--- src/rtl/tt_prog_counter_pkg.sv ---
// Shared constants and helpers for the programmable counter.
// Latency: n/a (declarations only).
// Backpressure: n/a.
package tt_prog_counter_pkg;

    // Widest counter the block supports; term_val returns this many bits.
    localparam int MAX_W = 16;

    // End-of-range behaviour select; 2'b11 is reserved and treated as wrap.
    localparam logic [1:0] MODE_WRAP    = 2'b00;
    localparam logic [1:0] MODE_SAT     = 2'b01;
    localparam logic [1:0] MODE_ONESHOT = 2'b10;

    // Terminal value for the current direction, zero-extended to MAX_W bits:
    // all ones of the given width when counting up, zero when counting down.
    function automatic logic [MAX_W-1:0] term_val(input logic dir, input int width);
        logic [MAX_W-1:0] ones;
        ones = '1;
        return dir ? '0 : (ones >> (MAX_W - width));
    endfunction

endpackage

--- src/rtl/tt_prog_counter_if.sv ---
// Control/status bundle between pin decode and the programmable counter.
// Latency: n/a (wires only).
// Backpressure: none; controls are sampled every clk, status is always valid.
//
// master drives en/dir/mode/load/load_val/presc_div/cmp_val and observes
// count/tc/match/done; slave (the counter) is the reverse.
interface tt_prog_counter_if #(
    parameter int WIDTH   = 8,
    parameter int PRESC_W = 4
);
    import tt_prog_counter_pkg::*;

    logic               en;
    logic               dir;
    logic [1:0]         mode;
    logic               load;
    logic [WIDTH-1:0]   load_val;
    logic [PRESC_W-1:0] presc_div;
    logic [WIDTH-1:0]   cmp_val;
    logic [WIDTH-1:0]   count;
    logic               tc;
    logic               match;
    logic               done;

    modport master (
        output en, dir, mode, load, load_val, presc_div, cmp_val,
        input  count, tc, match, done
    );

    modport slave (
        input  en, dir, mode, load, load_val, presc_div, cmp_val,
        output count, tc, match, done
    );

endinterface

--- src/rtl/tt_tick_gen.sv ---
// Prescaler: emits one tick every div+1 enabled cycles.
// Latency: tick is combinational from the registered prescaler (same cycle).
// Backpressure: en=0 freezes the prescaler in place; clr forces it to 0.
//
// Ports: clk, rst_n (sync, active-low), en (advance), clr (restart phase),
//        div (period-1), tick (step strobe).
module tt_tick_gen #(
    parameter int PRESC_W = 4
) (
    input  logic               clk,
    input  logic               rst_n,
    input  logic               en,
    input  logic               clr,
    input  logic [PRESC_W-1:0] div,
    output logic               tick
);
    import tt_prog_counter_pkg::*;

    logic [PRESC_W-1:0] presc_q;
    logic [PRESC_W-1:0] presc_d;

    // Equality compare only: if div drops below the current phase, the
    // prescaler rolls through its maximum rather than ticking early.
    always_comb begin
        tick    = en && (presc_q == div);
        presc_d = presc_q;
        if (clr) begin
            presc_d = '0;
        end else if (tick) begin
            presc_d = '0;
        end else if (en) begin
            presc_d = presc_q + 1'b1;
        end
    end

    always_ff @(posedge clk) begin
        if (!rst_n) begin
            presc_q <= '0;
        end else begin
            presc_q <= presc_d;
        end
    end

endmodule

--- src/rtl/tt_prog_counter.sv ---
// Programmable up/down counter with prescaler, load, wrap/saturate/one-shot.
// Latency: count updates on the tick edge; tc/match are registered alongside it.
// Backpressure: en=0 holds all state; load and reset act regardless of en.
//
// Ports: clk, rst_n (sync, active-low), bus (slave side of tt_prog_counter_if:
//        en, dir, mode, load, load_val, presc_div, cmp_val in;
//        count, tc, match, done out).
module tt_prog_counter #(
    parameter int WIDTH   = 8,
    parameter int PRESC_W = 4
) (
    input  logic            clk,
    input  logic            rst_n,
    tt_prog_counter_if.slave bus
);
    import tt_prog_counter_pkg::*;

    logic [WIDTH-1:0] count_q, count_d;
    logic             tc_q, tc_d;
    logic             match_q, match_d;
    logic             done_q, done_d;

    logic             tick;
    logic             at_t;
    logic [WIDTH-1:0] step_val;
    logic [WIDTH-1:0] wrap_val;

    // A finished one-shot stops the prescaler so no further ticks (and no
    // repeated tc) are produced until a load restarts it.
    tt_tick_gen #(
        .PRESC_W (PRESC_W)
    ) u_tick_gen (
        .clk   (clk),
        .rst_n (rst_n),
        .en    (bus.en && !done_q),
        .clr   (bus.load),
        .div   (bus.presc_div),
        .tick  (tick)
    );

    assign at_t     = (MAX_W'(count_q) == term_val(bus.dir, WIDTH));
    assign step_val = bus.dir ? (count_q - 1'b1) : (count_q + 1'b1);
    // Wrap lands on the opposite end of the range: ~T.
    assign wrap_val = bus.dir ? '1 : '0;

    always_comb begin
        count_d = count_q;
        done_d  = done_q;
        tc_d    = 1'b0;
        match_d = 1'b0;
        if (bus.load) begin
            count_d = bus.load_val;
            done_d  = 1'b0;
            match_d = (bus.load_val == bus.cmp_val);
        end else if (tick) begin
            if (!at_t) begin
                count_d = step_val;
                match_d = (step_val == bus.cmp_val);
            end else begin
                tc_d = 1'b1;
                case (bus.mode)
                    MODE_SAT: begin
                        count_d = count_q;
                    end
                    MODE_ONESHOT: begin
                        count_d = count_q;
                        done_d  = 1'b1;
                    end
                    default: begin
                        count_d = wrap_val;
                        match_d = (wrap_val == bus.cmp_val);
                    end
                endcase
            end
        end
    end

    always_ff @(posedge clk) begin
        if (!rst_n) begin
            count_q <= '0;
            tc_q    <= 1'b0;
            match_q <= 1'b0;
            done_q  <= 1'b0;
        end else begin
            count_q <= count_d;
            tc_q    <= tc_d;
            match_q <= match_d;
            done_q  <= done_d;
        end
    end

    assign bus.count = count_q;
    assign bus.tc    = tc_q;
    assign bus.match = match_q;
    assign bus.done  = done_q;

endmodule

--- src/flat_wrapper.sv ---
// flat-port wrapper written by rule: the top's interface ports become plain ports
module tt_prog_counter_flat import tt_prog_counter_pkg::*;
#(
    parameter int WIDTH   = 8,
    parameter int PRESC_W = 4
)
  (clk, rst_n, bus_en, bus_dir, bus_mode, bus_load, bus_load_val, bus_presc_div, bus_cmp_val, bus_count, bus_tc, bus_match, bus_done);
  tt_prog_counter_if #(.WIDTH(WIDTH), .PRESC_W(PRESC_W)) bus_i ();
  input  logic clk;
  input  logic rst_n;
  input wire logic [$bits(bus_i.en)-1:0] bus_en;
  input wire logic [$bits(bus_i.dir)-1:0] bus_dir;
  input wire logic [$bits(bus_i.mode)-1:0] bus_mode;
  input wire logic [$bits(bus_i.load)-1:0] bus_load;
  input wire logic [$bits(bus_i.load_val)-1:0] bus_load_val;
  input wire logic [$bits(bus_i.presc_div)-1:0] bus_presc_div;
  input wire logic [$bits(bus_i.cmp_val)-1:0] bus_cmp_val;
  output wire logic [$bits(bus_i.count)-1:0] bus_count;
  output wire logic [$bits(bus_i.tc)-1:0] bus_tc;
  output wire logic [$bits(bus_i.match)-1:0] bus_match;
  output wire logic [$bits(bus_i.done)-1:0] bus_done;
  assign bus_i.en = bus_en;
  assign bus_i.dir = bus_dir;
  assign bus_i.mode = bus_mode;
  assign bus_i.load = bus_load;
  assign bus_i.load_val = bus_load_val;
  assign bus_i.presc_div = bus_presc_div;
  assign bus_i.cmp_val = bus_cmp_val;
  assign bus_count = bus_i.count;
  assign bus_tc = bus_i.tc;
  assign bus_match = bus_i.match;
  assign bus_done = bus_i.done;
  tt_prog_counter #(.WIDTH(WIDTH), .PRESC_W(PRESC_W)) u_core (.clk(clk), .rst_n(rst_n), .bus(bus_i));
endmodule
--- config.mk ---
export PLATFORM = ihp-sg13g2
export DESIGN_NAME = tt_prog_counter_flat
export DESIGN_NICKNAME = d
export VERILOG_FILES = /design/src/rtl/tt_prog_counter_pkg.sv /design/src/rtl/tt_prog_counter_if.sv /design/src/rtl/tt_tick_gen.sv /design/src/rtl/tt_prog_counter.sv /design/src/flat_wrapper.sv
export SDC_FILE = /design/constraint.sdc
export NUM_CORES = 1
export LEC_CHECK = 0
export BUFFER_PORTS_ARGS = -buffer_cell sg13g2_buf_2
export CAP_MARGIN = 20
export CORE_ASPECT_RATIO = 1.25
export CORE_MARGIN = 20
export CORE_UTILIZATION = 40
export CTS_BUF_LIST = sg13g2_buf_4
export DETAILED_ROUTE_END_ITERATION = 7
export REMOVE_ABC_BUFFERS = 1
export SLEW_MARGIN = 20
export SYNTH_ARGS = -nofsm -noshare
export SYNTH_HDL_FRONTEND = slang
export SYNTH_SLANG_ARGS = --single-unit
--- constraint.sdc ---
create_clock -name clk -period 1.57 [get_ports clk]
set_clock_uncertainty 0.2 [all_clocks]
set_input_delay 0.157 -clock clk [delete_from_list [all_inputs] [get_ports clk]]
set_output_delay 0.157 -clock clk [all_outputs]
set_load 0.05 [all_outputs]
==> results of run 1 <==
## report_power, final
| group | internal, mW | switching (mW) |
|---|---|---|
| Combinational | 0.102 | 0.120 |
| Clock | 0.118 | 0.0960 |
| Sequential | 0.534 | 0.0125 |
## routing by layer
metal	wire (um)	part of all wire [%]
Metal2	2970	56
Metal3	2210	42
Metal4	129	2.4
Metal5	0	0
## cell families (layout without fill, tap and decap cells)
kind of cell / Yosys count / count (layout)
xor+xnor: 34 / 34
compound gates: 32 / 32
other cells: 1 / 15
buf+inv: 8 / 72
simple gates: 74 / 74
mux: 1 / 1
flops: 15 / 15
## worst max-delay path, stage by stage
cell and delay, ns:
dlygate4sd3_1 0.34, buf_2 0.08, xor2_1 0.19, inv_1 0.07, a221oi_1 0.10, buf_2 0.16, nor3_1 0.06, xnor2_1 0.10
a21oi_1 0.08
## how the worst max path moves through the flow
stage	startpoint	endpoint	slack, ns	depth (start not counted)
5_1_grt	u_core.u_tick_gen.presc_q[2]	u_core.bus.count[6]	0.01	7
3_3_place_gp	bus_presc_div[2]	u_core.bus.count[7]	0.05	8
3_5_place_dp	bus_presc_div[2]	u_core.bus.count[1]	0.05	8
4_1_cts	u_core.u_tick_gen.presc_q[2]	u_core.bus.count[7]	0.04	7
2_1_floorplan	u_core.bus.count[0]	u_core.bus.count[1]	0.01	6
6_report	bus_mode[0]	u_core.bus.count[7]	0.10	9
## flip-flops by register name, summed over array words and instances, names as in the netlist
register / cells
u_core.bus.count: 8
u_core.u_tick_gen.presc_q: 4
u_core.bus.done: 1
u_core.bus.match: 1
u_core.bus.tc: 1
## synth_stat cells (all sizes together)
master / number / area share [%]
xor2: 11 / 6.7
nand3: 7 / 2.7
nor3: 9 / 3.7
and2: 6 / 2.3
and4: 1 / 0.61
nor2b: 10 / 3.8
nand4: 6 / 2.8
a21oi: 13 / 5.0
or2: 2 / 0.76
buf: 5 / 3.2
mux2: 1 / 0.76
inv: 3 / 0.69
nor2: 12 / 3.8
dfrbpq: 15 / 31
nand2b: 4 / 1.5
xnor2: 23 / 14
o21ai: 11 / 4.2
tiehi: 1 / 0.31
nand3b: 5 / 2.7
a21o: 1 / 0.54
a221oi: 5 / 3.1
nor4: 5 / 2.3
a22oi: 2 / 0.91
and3: 2 / 1.1
nand2: 5 / 1.5
## repair_timing
item | in CTS | in global routing
setup buffers | 0 | 1
hold buffers | 10 | 0
hold endpoints to repair | 9 | 0
endpoints found under the setup margin | 0 | 9
gates resized for setup | 0 | 6
## final cells by class
cell class                      instances  area, um^2
Fill cell                             349        2590
Sequential cell                        15         735
Multi-Input combinational cell        141        1560
Inverter                                3        16.3
Tie cell                               15         109
Clock inverter                          1        5.44
Timing Repair Buffer                   63         622
Clock buffer                            5        72.6
==> flow_metrics.py, run 1 <==
metrics = {
    "global_routing": {
        "busiest_layer": "Metal2",
        "grt_use_total_pct": 5.62,
        "grt_max_degree": 8,
        "grt_pass1_vias": 1375,
        "grtUsagemetal2_pct": 15.5,
        "gr-total-overflow": 0,
        "grt_pass1_wl_um": 8350,
        "gr-usage-metal3_pct": 8.09,
        "metal4_usage_pct": 0,
        "antenna_found_initial": 0,
    },
    "place": {
        "gp_congestion": 0.538,
        "hpwl_um": 4290,
        "dpl_cell_area_um2": 2840,
        "pre_cts_ws_ns": 0.0535,
        "dp.cells": 226,
        "io_buffers": 37,
    },
    "synth": {
        "synth_seq_cells": 15,
        "ys_types": 29,
        "synth_comb_area_leader": "simple AND/OR/NAND/NOR gates",
        "yosysWarnings": 1,
        "avgSynthCellArea_um2": 14.4,
        "syn_area_um2": 2370,
        "synthMuxAreaShare_pct": 0.765,
        "synth-xor-area-share_pct": 20.8,
        "synth-simple-area-share_pct": 29.6,
        "ys_seq_area_share_pct": 31.0,
        "synthCells": 165,
        "synth-compound-area-share_pct": 13.7,
    },
    "worst_setup_path": {
        "worstSetupStartpointType": "input pin",
        "r2r-start": "u_core.bus.count[0]",
        "reg2reg_slack_ns": 0.11,
        "r2r-end": "u_core.bus.done",
        "cp.arrival_ns": 1.33,
        "reg2reg_depth": 6,
        "crit_fanout": 6,
        "crit_required_ns": 1.43,
        "crit_path_end_kind": "flop",
        "crit_type": "in2reg",
    },
    "sta": {
        "fin_tns_setup_ns": 0,
        "setup_ws_ns": 0.101,
        "finalCritPeriodShare_pct": 93.5,
        "drv_fanout": 0,
        "max_clock_freq_mhz": 681,
        "grt_setup_unrepaired": "false",
        "hold_viol": 0,
        "tightest_slew_ns": 0.219,
        "maxSlewHeadroom_pct": 91.3,
        "holdWs_ns": 0.0141,
        "min_period_ns": 1.47,
        "finalMaxSlewViolations": 0,
        "setup_viol": 0,
    },
    "die": {
        "dieArea_um2": 13700,
        "start_util_pct": 41.6,
        "core-area_um2": 5710,
        "die_h_um": 126,
        "num_rows": 22,
        "pin_count": 38,
        "well_tap_count": 0,
        "fp.dieW_um": 109,
    },
    "clock_network": {
        "cts_tree": "built",
        "cts_sinks": 15,
        "cts_root_buffer": "buf_4",
        "path_clk_slew_ns": 0.04,
        "clock_latency_ns": 0.19,
        "clock_path_buffers": 2,
        "htree_levels": 2,
        "cts_buffers": 5,
    },
    "layout": {
        "diodes": 0,
        "synthToLayoutAreaGrowth_pct": 31.5,
        "nets": 271,
        "layout.cells.non_filler": 243,
        "fin_util_pct": 54.7,
        "most-common-layout-cells": "41 x buf_2, 23 x xnor2_1, 15 x dfrbpq_1, 15 x tiehi, 13 x a21oi_1",
        "final_design_area_no_fill_um2": 3120,
        "layout_commonest_cell": "buf_2",
        "layout-drive-gt1-share_pct": 20.6,
    },
    "worst_hold_path": {
        "hold_path_depth": 3,
        "hp-start": "bus_load",
        "min_to": "u_core.bus.tc",
        "hold_class": "in2reg",
    },
    "drt": {
        "detail-route-antenna-nets": 0,
        "drt_first_iter_violations": 72,
        "vias": 1331,
        "avgViaCountPerCell": 5.48,
        "wire_per_inst_um": 21.9,
        "first_pass_iters": 4,
        "drc": 0,
        "drt_wl_total_um": 5310,
    },
    "power": {
        "ir_drop_uv": 5030,
        "cellPowerDensity_nw_per_um2": 315,
        "power_uw": 983,
        "leakagePower_nw": 174,
    },
    "job": {
        "drv_cap": 0,
    },
    "run_status": {
        "status": "completed",
    },
}
Note: power is estimated with default switching activity, not from simulation.
==> run 2: changes to the inputs <==
--- a/config.mk
+++ b/config.mk
@@ -7,11 +7,11 @@
 export LEC_CHECK = 0
 export BUFFER_PORTS_ARGS = -buffer_cell sg13g2_buf_2
 export CAP_MARGIN = 20
-export CORE_ASPECT_RATIO = 1.25
 export CORE_MARGIN = 20
-export CORE_UTILIZATION = 40
+export CORE_UTILIZATION = 56
 export CTS_BUF_LIST = sg13g2_buf_4
 export DETAILED_ROUTE_END_ITERATION = 7
+export PLACE_DENSITY = 0.83
 export REMOVE_ABC_BUFFERS = 1
 export SLEW_MARGIN = 20
 export SYNTH_ARGS = -nofsm -noshare
==> constraint.sdc (replaced) <==
create_clock -name clk -period 1.57 [get_ports clk]
set_clock_uncertainty 0.2 [all_clocks]
set_input_delay 0.157 -clock clk [delete_from_list [all_inputs] [get_ports clk]]
set_output_delay 0.157 -clock clk [all_outputs]
set_load 0.01 [all_outputs]
==> run 2 against run 1 <==
  * Maximum frequency fell by 1.5%
  * Hold slack got worse by 0.011 ns
  * Design area fell by 1.3%
  * Critical path type unchanged
  * Sequential cell count did not move
  * Largest power group unchanged
  * First-iteration DRC count rose by 63%
  * Critical path depth did not move
  * Die area fell by 20%
  * Total power fell by 2.6%
  * Critical endpoint is now u_core.bus.count[2]
  * Sequential share of layout area rose by 0.48 points
  * Via count rose by 4.1%
==> flow_metrics.py, run 2 (same netlist as run 1, synthesis figures left out) <==
metrics = {
    "run_status": {
        "status": "completed",
    },
    "clock_network": {
        "path_clk_slew_ns": 0.04,
        "clock_latency_ns": 0.18,
        "clock_path_buffers": 2,
        "cts_sinks": 15,
        "cts_root_buffer": "buf_4",
        "htree_levels": 2,
        "cts_tree": "built",
        "cts_buffers": 5,
    },
    "worst_setup_path": {
        "crit_path_end_kind": "flop",
        "cp_slowest_stage_delay_ns": 0.34,
        "worstSetupStartpointType": "input pin",
        "crit_top_cell": "buf_2",
        "critPathSlowestCell": "dlygate4sd3_1",
        "crit_type": "in2reg",
        "crit_chain": "dlygate4sd3_1 > buf_2 > xor2_1 > inv_1 > a221oi_1 > buf_2 > nor3_2 > xnor2_1 > a21oi_1",
        "crit_required_ns": 1.42,
        "crit_fanout": 6,
        "cp.arrival_ns": 1.34,
    },
    "die": {
        "num_rows": 16,
        "well_tap_count": 0,
        "dieArea_um2": 11000,
        "start_util_pct": 60.6,
        "pin_count": 38,
        "die_h_um": 105,
        "fp.dieW_um": 105,
        "core-area_um2": 3920,
    },
    "drt": {
        "first_pass_iters": 4,
        "avgViaCountPerCell": 5.77,
        "vias": 1385,
        "drc": 0,
        "drt_first_iter_violations": 117,
        "drt_wl_total_um": 5410,
        "wire_per_inst_um": 22.5,
        "detail-route-antenna-nets": 0,
    },
    "place": {
        "hpwl_um": 4410,
        "io_buffers": 37,
        "pre_cts_ws_ns": 0.0545,
        "gp_congestion": 0.520,
        "dpl_cell_area_um2": 2820,
        "dp.cells": 223,
    },
    "layout": {
        "most-common-layout-cells": "38 x buf_2, 23 x xnor2_1, 15 x tiehi",
        "diodes": 0,
        "final_design_area_no_fill_um2": 3080,
        "synthToLayoutAreaGrowth_pct": 29.8,
        "largest_reg_flops": 8,
        "layout-drive-gt1-share_pct": 21.3,
        "nets": 268,
        "layout.cells.non_filler": 240,
        "fin_util_pct": 78.6,
        "layout_commonest_cell": "buf_2",
        "nFillCells": 168,
    },
    "power": {
        "ir_drop_uv": 2150,
        "cellPowerDensity_nw_per_um2": 311,
        "power_uw": 957,
        "leakagePower_nw": 71.5,
    },
    "global_routing": {
        "antenna_found_initial": 0,
        "grt_pass1_wl_um": 8550,
        "grt_use_total_pct": 7.10,
        "grt_pass1_vias": 1418,
        "gr-total-overflow": 0,
        "grt_max_degree": 9,
    },
    "sta": {
        "finalMaxSlewViolations": 0,
        "finalCritPeriodShare_pct": 94.9,
        "hold_viol": 0,
        "maxSlewHeadroom_pct": 90.3,
        "max_clock_freq_mhz": 671,
        "setup_viol": 0,
        "fin_tns_setup_ns": 0,
        "min_period_ns": 1.49,
        "tightest_slew_ns": 0.243,
        "holdWs_ns": 0.00306,
        "setup_ws_ns": 0.0798,
        "drv_fanout": 0,
    },
    "job": {
        "drv_cap": 0,
    },
    "worst_hold_path": {
        "hold_class": "in2reg",
    },
}
## run 2: changes by cell type in the layout (fill, tap and decap cells not counted), sizes merged
cell | before | now
dlygate4sd3 | 10 | 8
buf | 58 | 57
## run 2: layout make-up
type                       count  area [um^2]  share of cell area (%)
clock buffer                   5         72.6                    2.36
sequential                    15          740                    24.0
tie                           15          109                    3.53
timing repair buffer          60          584                    19.0
inverter                       3         16.3                   0.530
multi-input combinational    141         1550                    50.4
clock inverter                 1         5.44                   0.177
## run 2: worst paths after layout
kind	start	to	slack [ns]	cells past startpoint
max	bus_mode[0]	u_core.bus.count[2]	0.08	9
min	bus_load_val[0]	u_core.bus.count[0]	0.003	3
max reg2reg	u_core.u_tick_gen.presc_q[2]	u_core.bus.count[3]	0.08	7
min reg2reg	u_core.u_tick_gen.presc_q[0]	u_core.u_tick_gen.presc_q[0]	0.15	2
## run 2: power breakdown
group | internal, mW | switching, mW
clock network | 0.118 | 0.0925
logic | 0.0965 | 0.0984
registers | 0.536 | 0.0158
## run 2: layer usage
layer	wire length (um)	global-route usage, %
Metal2	2780	18.3
Metal3	2370	10.8
Metal4	259	0.360
Metal5	0	0
## run 2: what timing repair did
action	in CTS	in global routing
hold endpoints to repair	8	0
hold buffers	8	0
gates resized for setup	0	7
setup buffers	0	3
endpoints found under the setup margin	0	10
## run 2: worst max-delay path: cells and delay by family
family	cells	cell delay [ns]
buf+inv	4	0.64
simple gates	1	0.06
xor+xnor	2	0.29
compound gates	2	0.19
==> run 3: changes to the inputs <==
--- a/config.mk
+++ b/config.mk
@@ -6,9 +6,9 @@
 export NUM_CORES = 1
 export LEC_CHECK = 0
 export BUFFER_PORTS_ARGS = -buffer_cell sg13g2_buf_2
-export CAP_MARGIN = 20
+export CAP_MARGIN = 5
 export CORE_MARGIN = 20
-export CORE_UTILIZATION = 56
+export CORE_UTILIZATION = 57
 export CTS_BUF_LIST = sg13g2_buf_4
 export DETAILED_ROUTE_END_ITERATION = 7
 export PLACE_DENSITY = 0.83
@@ -16,4 +16,5 @@
 export SLEW_MARGIN = 20
 export SYNTH_ARGS = -nofsm -noshare
 export SYNTH_HDL_FRONTEND = slang
+export SYNTH_HIERARCHICAL = 1
 export SYNTH_SLANG_ARGS = --single-unit
==> run 3 against run 2 <==
  * First-iteration DRC count up 38%
  * Non-clock buffer count grew 7
  * Sequential power is essentially flat
  * Largest cell class unchanged
  * Highest routed layer unchanged
==> flow_metrics.py, run 3 <==
metrics = {
    "worst_setup_path": {
        "reg2reg_depth": 8,
        "crit_path_end_kind": "flop",
        "reg2reg_slack_ns": 0.08,
        "crit_required_ns": 1.43,
        "crit_type": "reg2reg",
        "worstSetupStartpointType": "flop",
        "endpoint": "u_core/bus.count[0]",
        "cp.arrival_ns": 1.35,
        "r2r-end": "u_core/bus.count[0]",
        "crit_start": "u_core/u_tick_gen/presc_q[0]",
        "crit_fanout": 8,
        "r2r-start": "u_core/u_tick_gen/presc_q[0]",
    },
    "synth": {
        "netlist_top_cells_count": "21 x xnor2_1, 15 x dfrbpq_1, 15 x nor3_1",
        "syn_area_um2": 2650,
        "synth_top_area_share_pct": 27.7,
        "synth_top_area_cell": "dfrbpq_1",
        "synthCells": 187,
        "ys_seq_area_share_pct": 27.7,
        "yosysWarnings": 5,
        "avgSynthCellArea_um2": 14.2,
        "ys_types": 33,
        "ys.flop_type": "dfrbpq_1",
        "synth_seq_cells": 15,
        "synthTopCellsByArea": "dfrbpq_1 28%, xnor2_1 12%, xor2_1 6.0%",
        "yosysMostFrequentCell": "xnor2_1",
    },
    "worst_hold_path": {
        "hp-start": "bus_presc_div[3]",
        "hold_class": "in2reg",
    },
    "sta": {
        "min_period_ns": 1.49,
        "tightest_slew_ns": 0.261,
        "finalMaxSlewViolations": 0,
        "hold_viol": 0,
        "finalCritPeriodShare_pct": 94.9,
        "drv_fanout": 0,
        "max_clock_freq_mhz": 671,
        "grt_setup_unrepaired": "true",
        "fin_tns_setup_ns": 0,
        "maxSlewHeadroom_pct": 89.6,
        "holdWs_ns": 0.0184,
        "setup_viol": 0,
    },
    "power": {
        "leakagePower_nw": 80.5,
        "intPower_uw": 762,
        "switching_share_pct": 22.3,
        "share_seq_of_total_power_pct": 56.0,
        "power.share.clock_pct": 21.5,
        "comb_power_share_pct": 22.5,
        "ir_drop_uv": 4340,
        "p_switching_uw": 218,
        "cellPowerDensity_nw_per_um2": 296,
    },
    "die": {
        "die_h_um": 108,
        "num_rows": 17,
        "dieArea_um2": 11700,
        "fp.dieW_um": 108,
        "core-area_um2": 4350,
        "pin_count": 38,
        "start_util_pct": 60.9,
        "well_tap_count": 0,
    },
    "place": {
        "dpl_cell_area_um2": 3070,
        "hpwl_um": 4910,
        "dp.cells": 249,
        "io_buffers": 37,
        "gp_congestion": 0.519,
    },
    "run_status": {
        "status": "completed",
    },
    "drt": {
        "metal3_length_um": 2500,
        "first_pass_iters": 4,
        "vias": 1575,
        "dr_wl_metal4_um": 386,
        "wire_per_inst_um": 23.2,
        "drc": 0,
        "wl_metal2_um": 3230,
        "drt_first_iter_violations": 162,
        "drt_wl_total_um": 6120,
        "avgViaCountPerCell": 5.97,
        "detail-route-antenna-nets": 0,
    },
    "layout": {
        "largest_reg_flops": 8,
        "most-common-layout-cells": "40 x buf_2, 21 x xnor2_1, 19 x buf_1",
        "diodes": 0,
        "fin_util_pct": 76.1,
        "layout.cells.non_filler": 264,
        "layout_commonest_cell": "buf_2",
        "nets": 292,
        "final_design_area_no_fill_um2": 3310,
        "layout-drive-gt1-share_pct": 22.7,
        "synthToLayoutAreaGrowth_pct": 24.9,
    },
    "clock_network": {
        "clock_path_buffers": 2,
        "cts_tree": "built",
        "cts_sinks": 15,
        "cts_buffers": 5,
        "path_clk_slew_ns": 0.04,
        "htree_levels": 2,
        "cts_root_buffer": "buf_4",
        "clock_latency_ns": 0.18,
    },
    "global_routing": {
        "grt_use_total_pct": 7.20,
        "grt_pass1_vias": 1533,
        "grt_max_degree": 9,
        "antenna_found_initial": 0,
        "gr-total-overflow": 0,
        "grt_pass1_wl_um": 9470,
    },
    "job": {
        "drv_cap": 0,
    },
}
==> run 3: cell types whose count changed after synthesis, sizes merged, moves of 3 or more <==
cell,previous run,this run
nor3,9,16
inv,3,8
buf,5,9
nand2,5,9
nand3,7,3
a22oi,2,5
mux2,1,4
==> run 3: worst max-delay path, stage by stage (launching register included) <==
cell      delay, ns
dfrbpq_2       0.19
xnor2_1        0.09
nand4_1        0.18
nor2_2         0.11
inv_2          0.04
buf_1          0.15
or3_2          0.21
a21o_1         0.12
a21oi_1        0.08
==> run 3: metrics by stage <==
stage	total power, mW	worst slack [ns]
after floorplan	0.669	-0.108
after global placement	0.751	0.0961
after detailed placement	0.754	0.0171
after CTS	0.978	0.00748
after global routing	1.03	-0.00810
final	0.980	0.0797
==> run 3: how the worst min path moves through the flow <==
stage                                   end  cells after the start
2_1_floorplan               u_core/bus.done                      1
3_3_place_gp                u_core/bus.done                      2
3_5_place_dp                u_core/bus.done                      2
4_1_cts                 u_core/bus.count[3]                      3
5_1_grt        u_core/u_tick_gen/presc_q[3]                      3
6_report       u_core/u_tick_gen/presc_q[3]                      3
==> run 3: cell families after synthesis <==
group,Yosys count,share of synthesized area [%]
buffers and inverters,17,7.88
flip-flops,15,27.7
XOR/XNOR,32,17.5
other,2,0.548
multiplexers,4,2.81
AND/OR/NAND/NOR,79,29.0
AO/OA/AOI/OAI,38,14.4
==> run 3: cell type report <==
type                            instances  area (um^2)
Fill cell                             222         1040
Inverter                                8         45.4
Clock buffer                            5         72.6
Tie cell                               15          109
Timing Repair Buffer                   67          631
Sequential cell                        15          744
Clock inverter                          1         5.44
Multi-Input combinational cell        153         1700
==> run 3: what timing repair did <==
| item | in CTS | in global routing |
|---|---|---|
| hold endpoints to repair | 7 | 1 |
| hold buffers | 7 | 1 |
| resized for setup | 0 | 10 |
| setup buffers | 0 | 1 |
| endpoints found under the setup margin | 0 | 4 |
==> run 3: routing by layer <==
layer,vias to the layer above,share of wire [%],track usage [%]
Metal5,-,0,0
Metal4,0,6.3,0.283
Metal3,59,41,10.0
Metal2,710,53,19.9
Metal1,806,-,-
==> run 3: power groups by stage <==
stage                     registers, mW  logic [mW]  clock network, mW
final                             0.549       0.221              0.210
after global routing              0.550       0.240              0.240
after CTS                         0.547       0.214              0.218
after detailed placement          0.552       0.202                  0
after global placement            0.551       0.199                  0
after floorplan                   0.559       0.111                  0
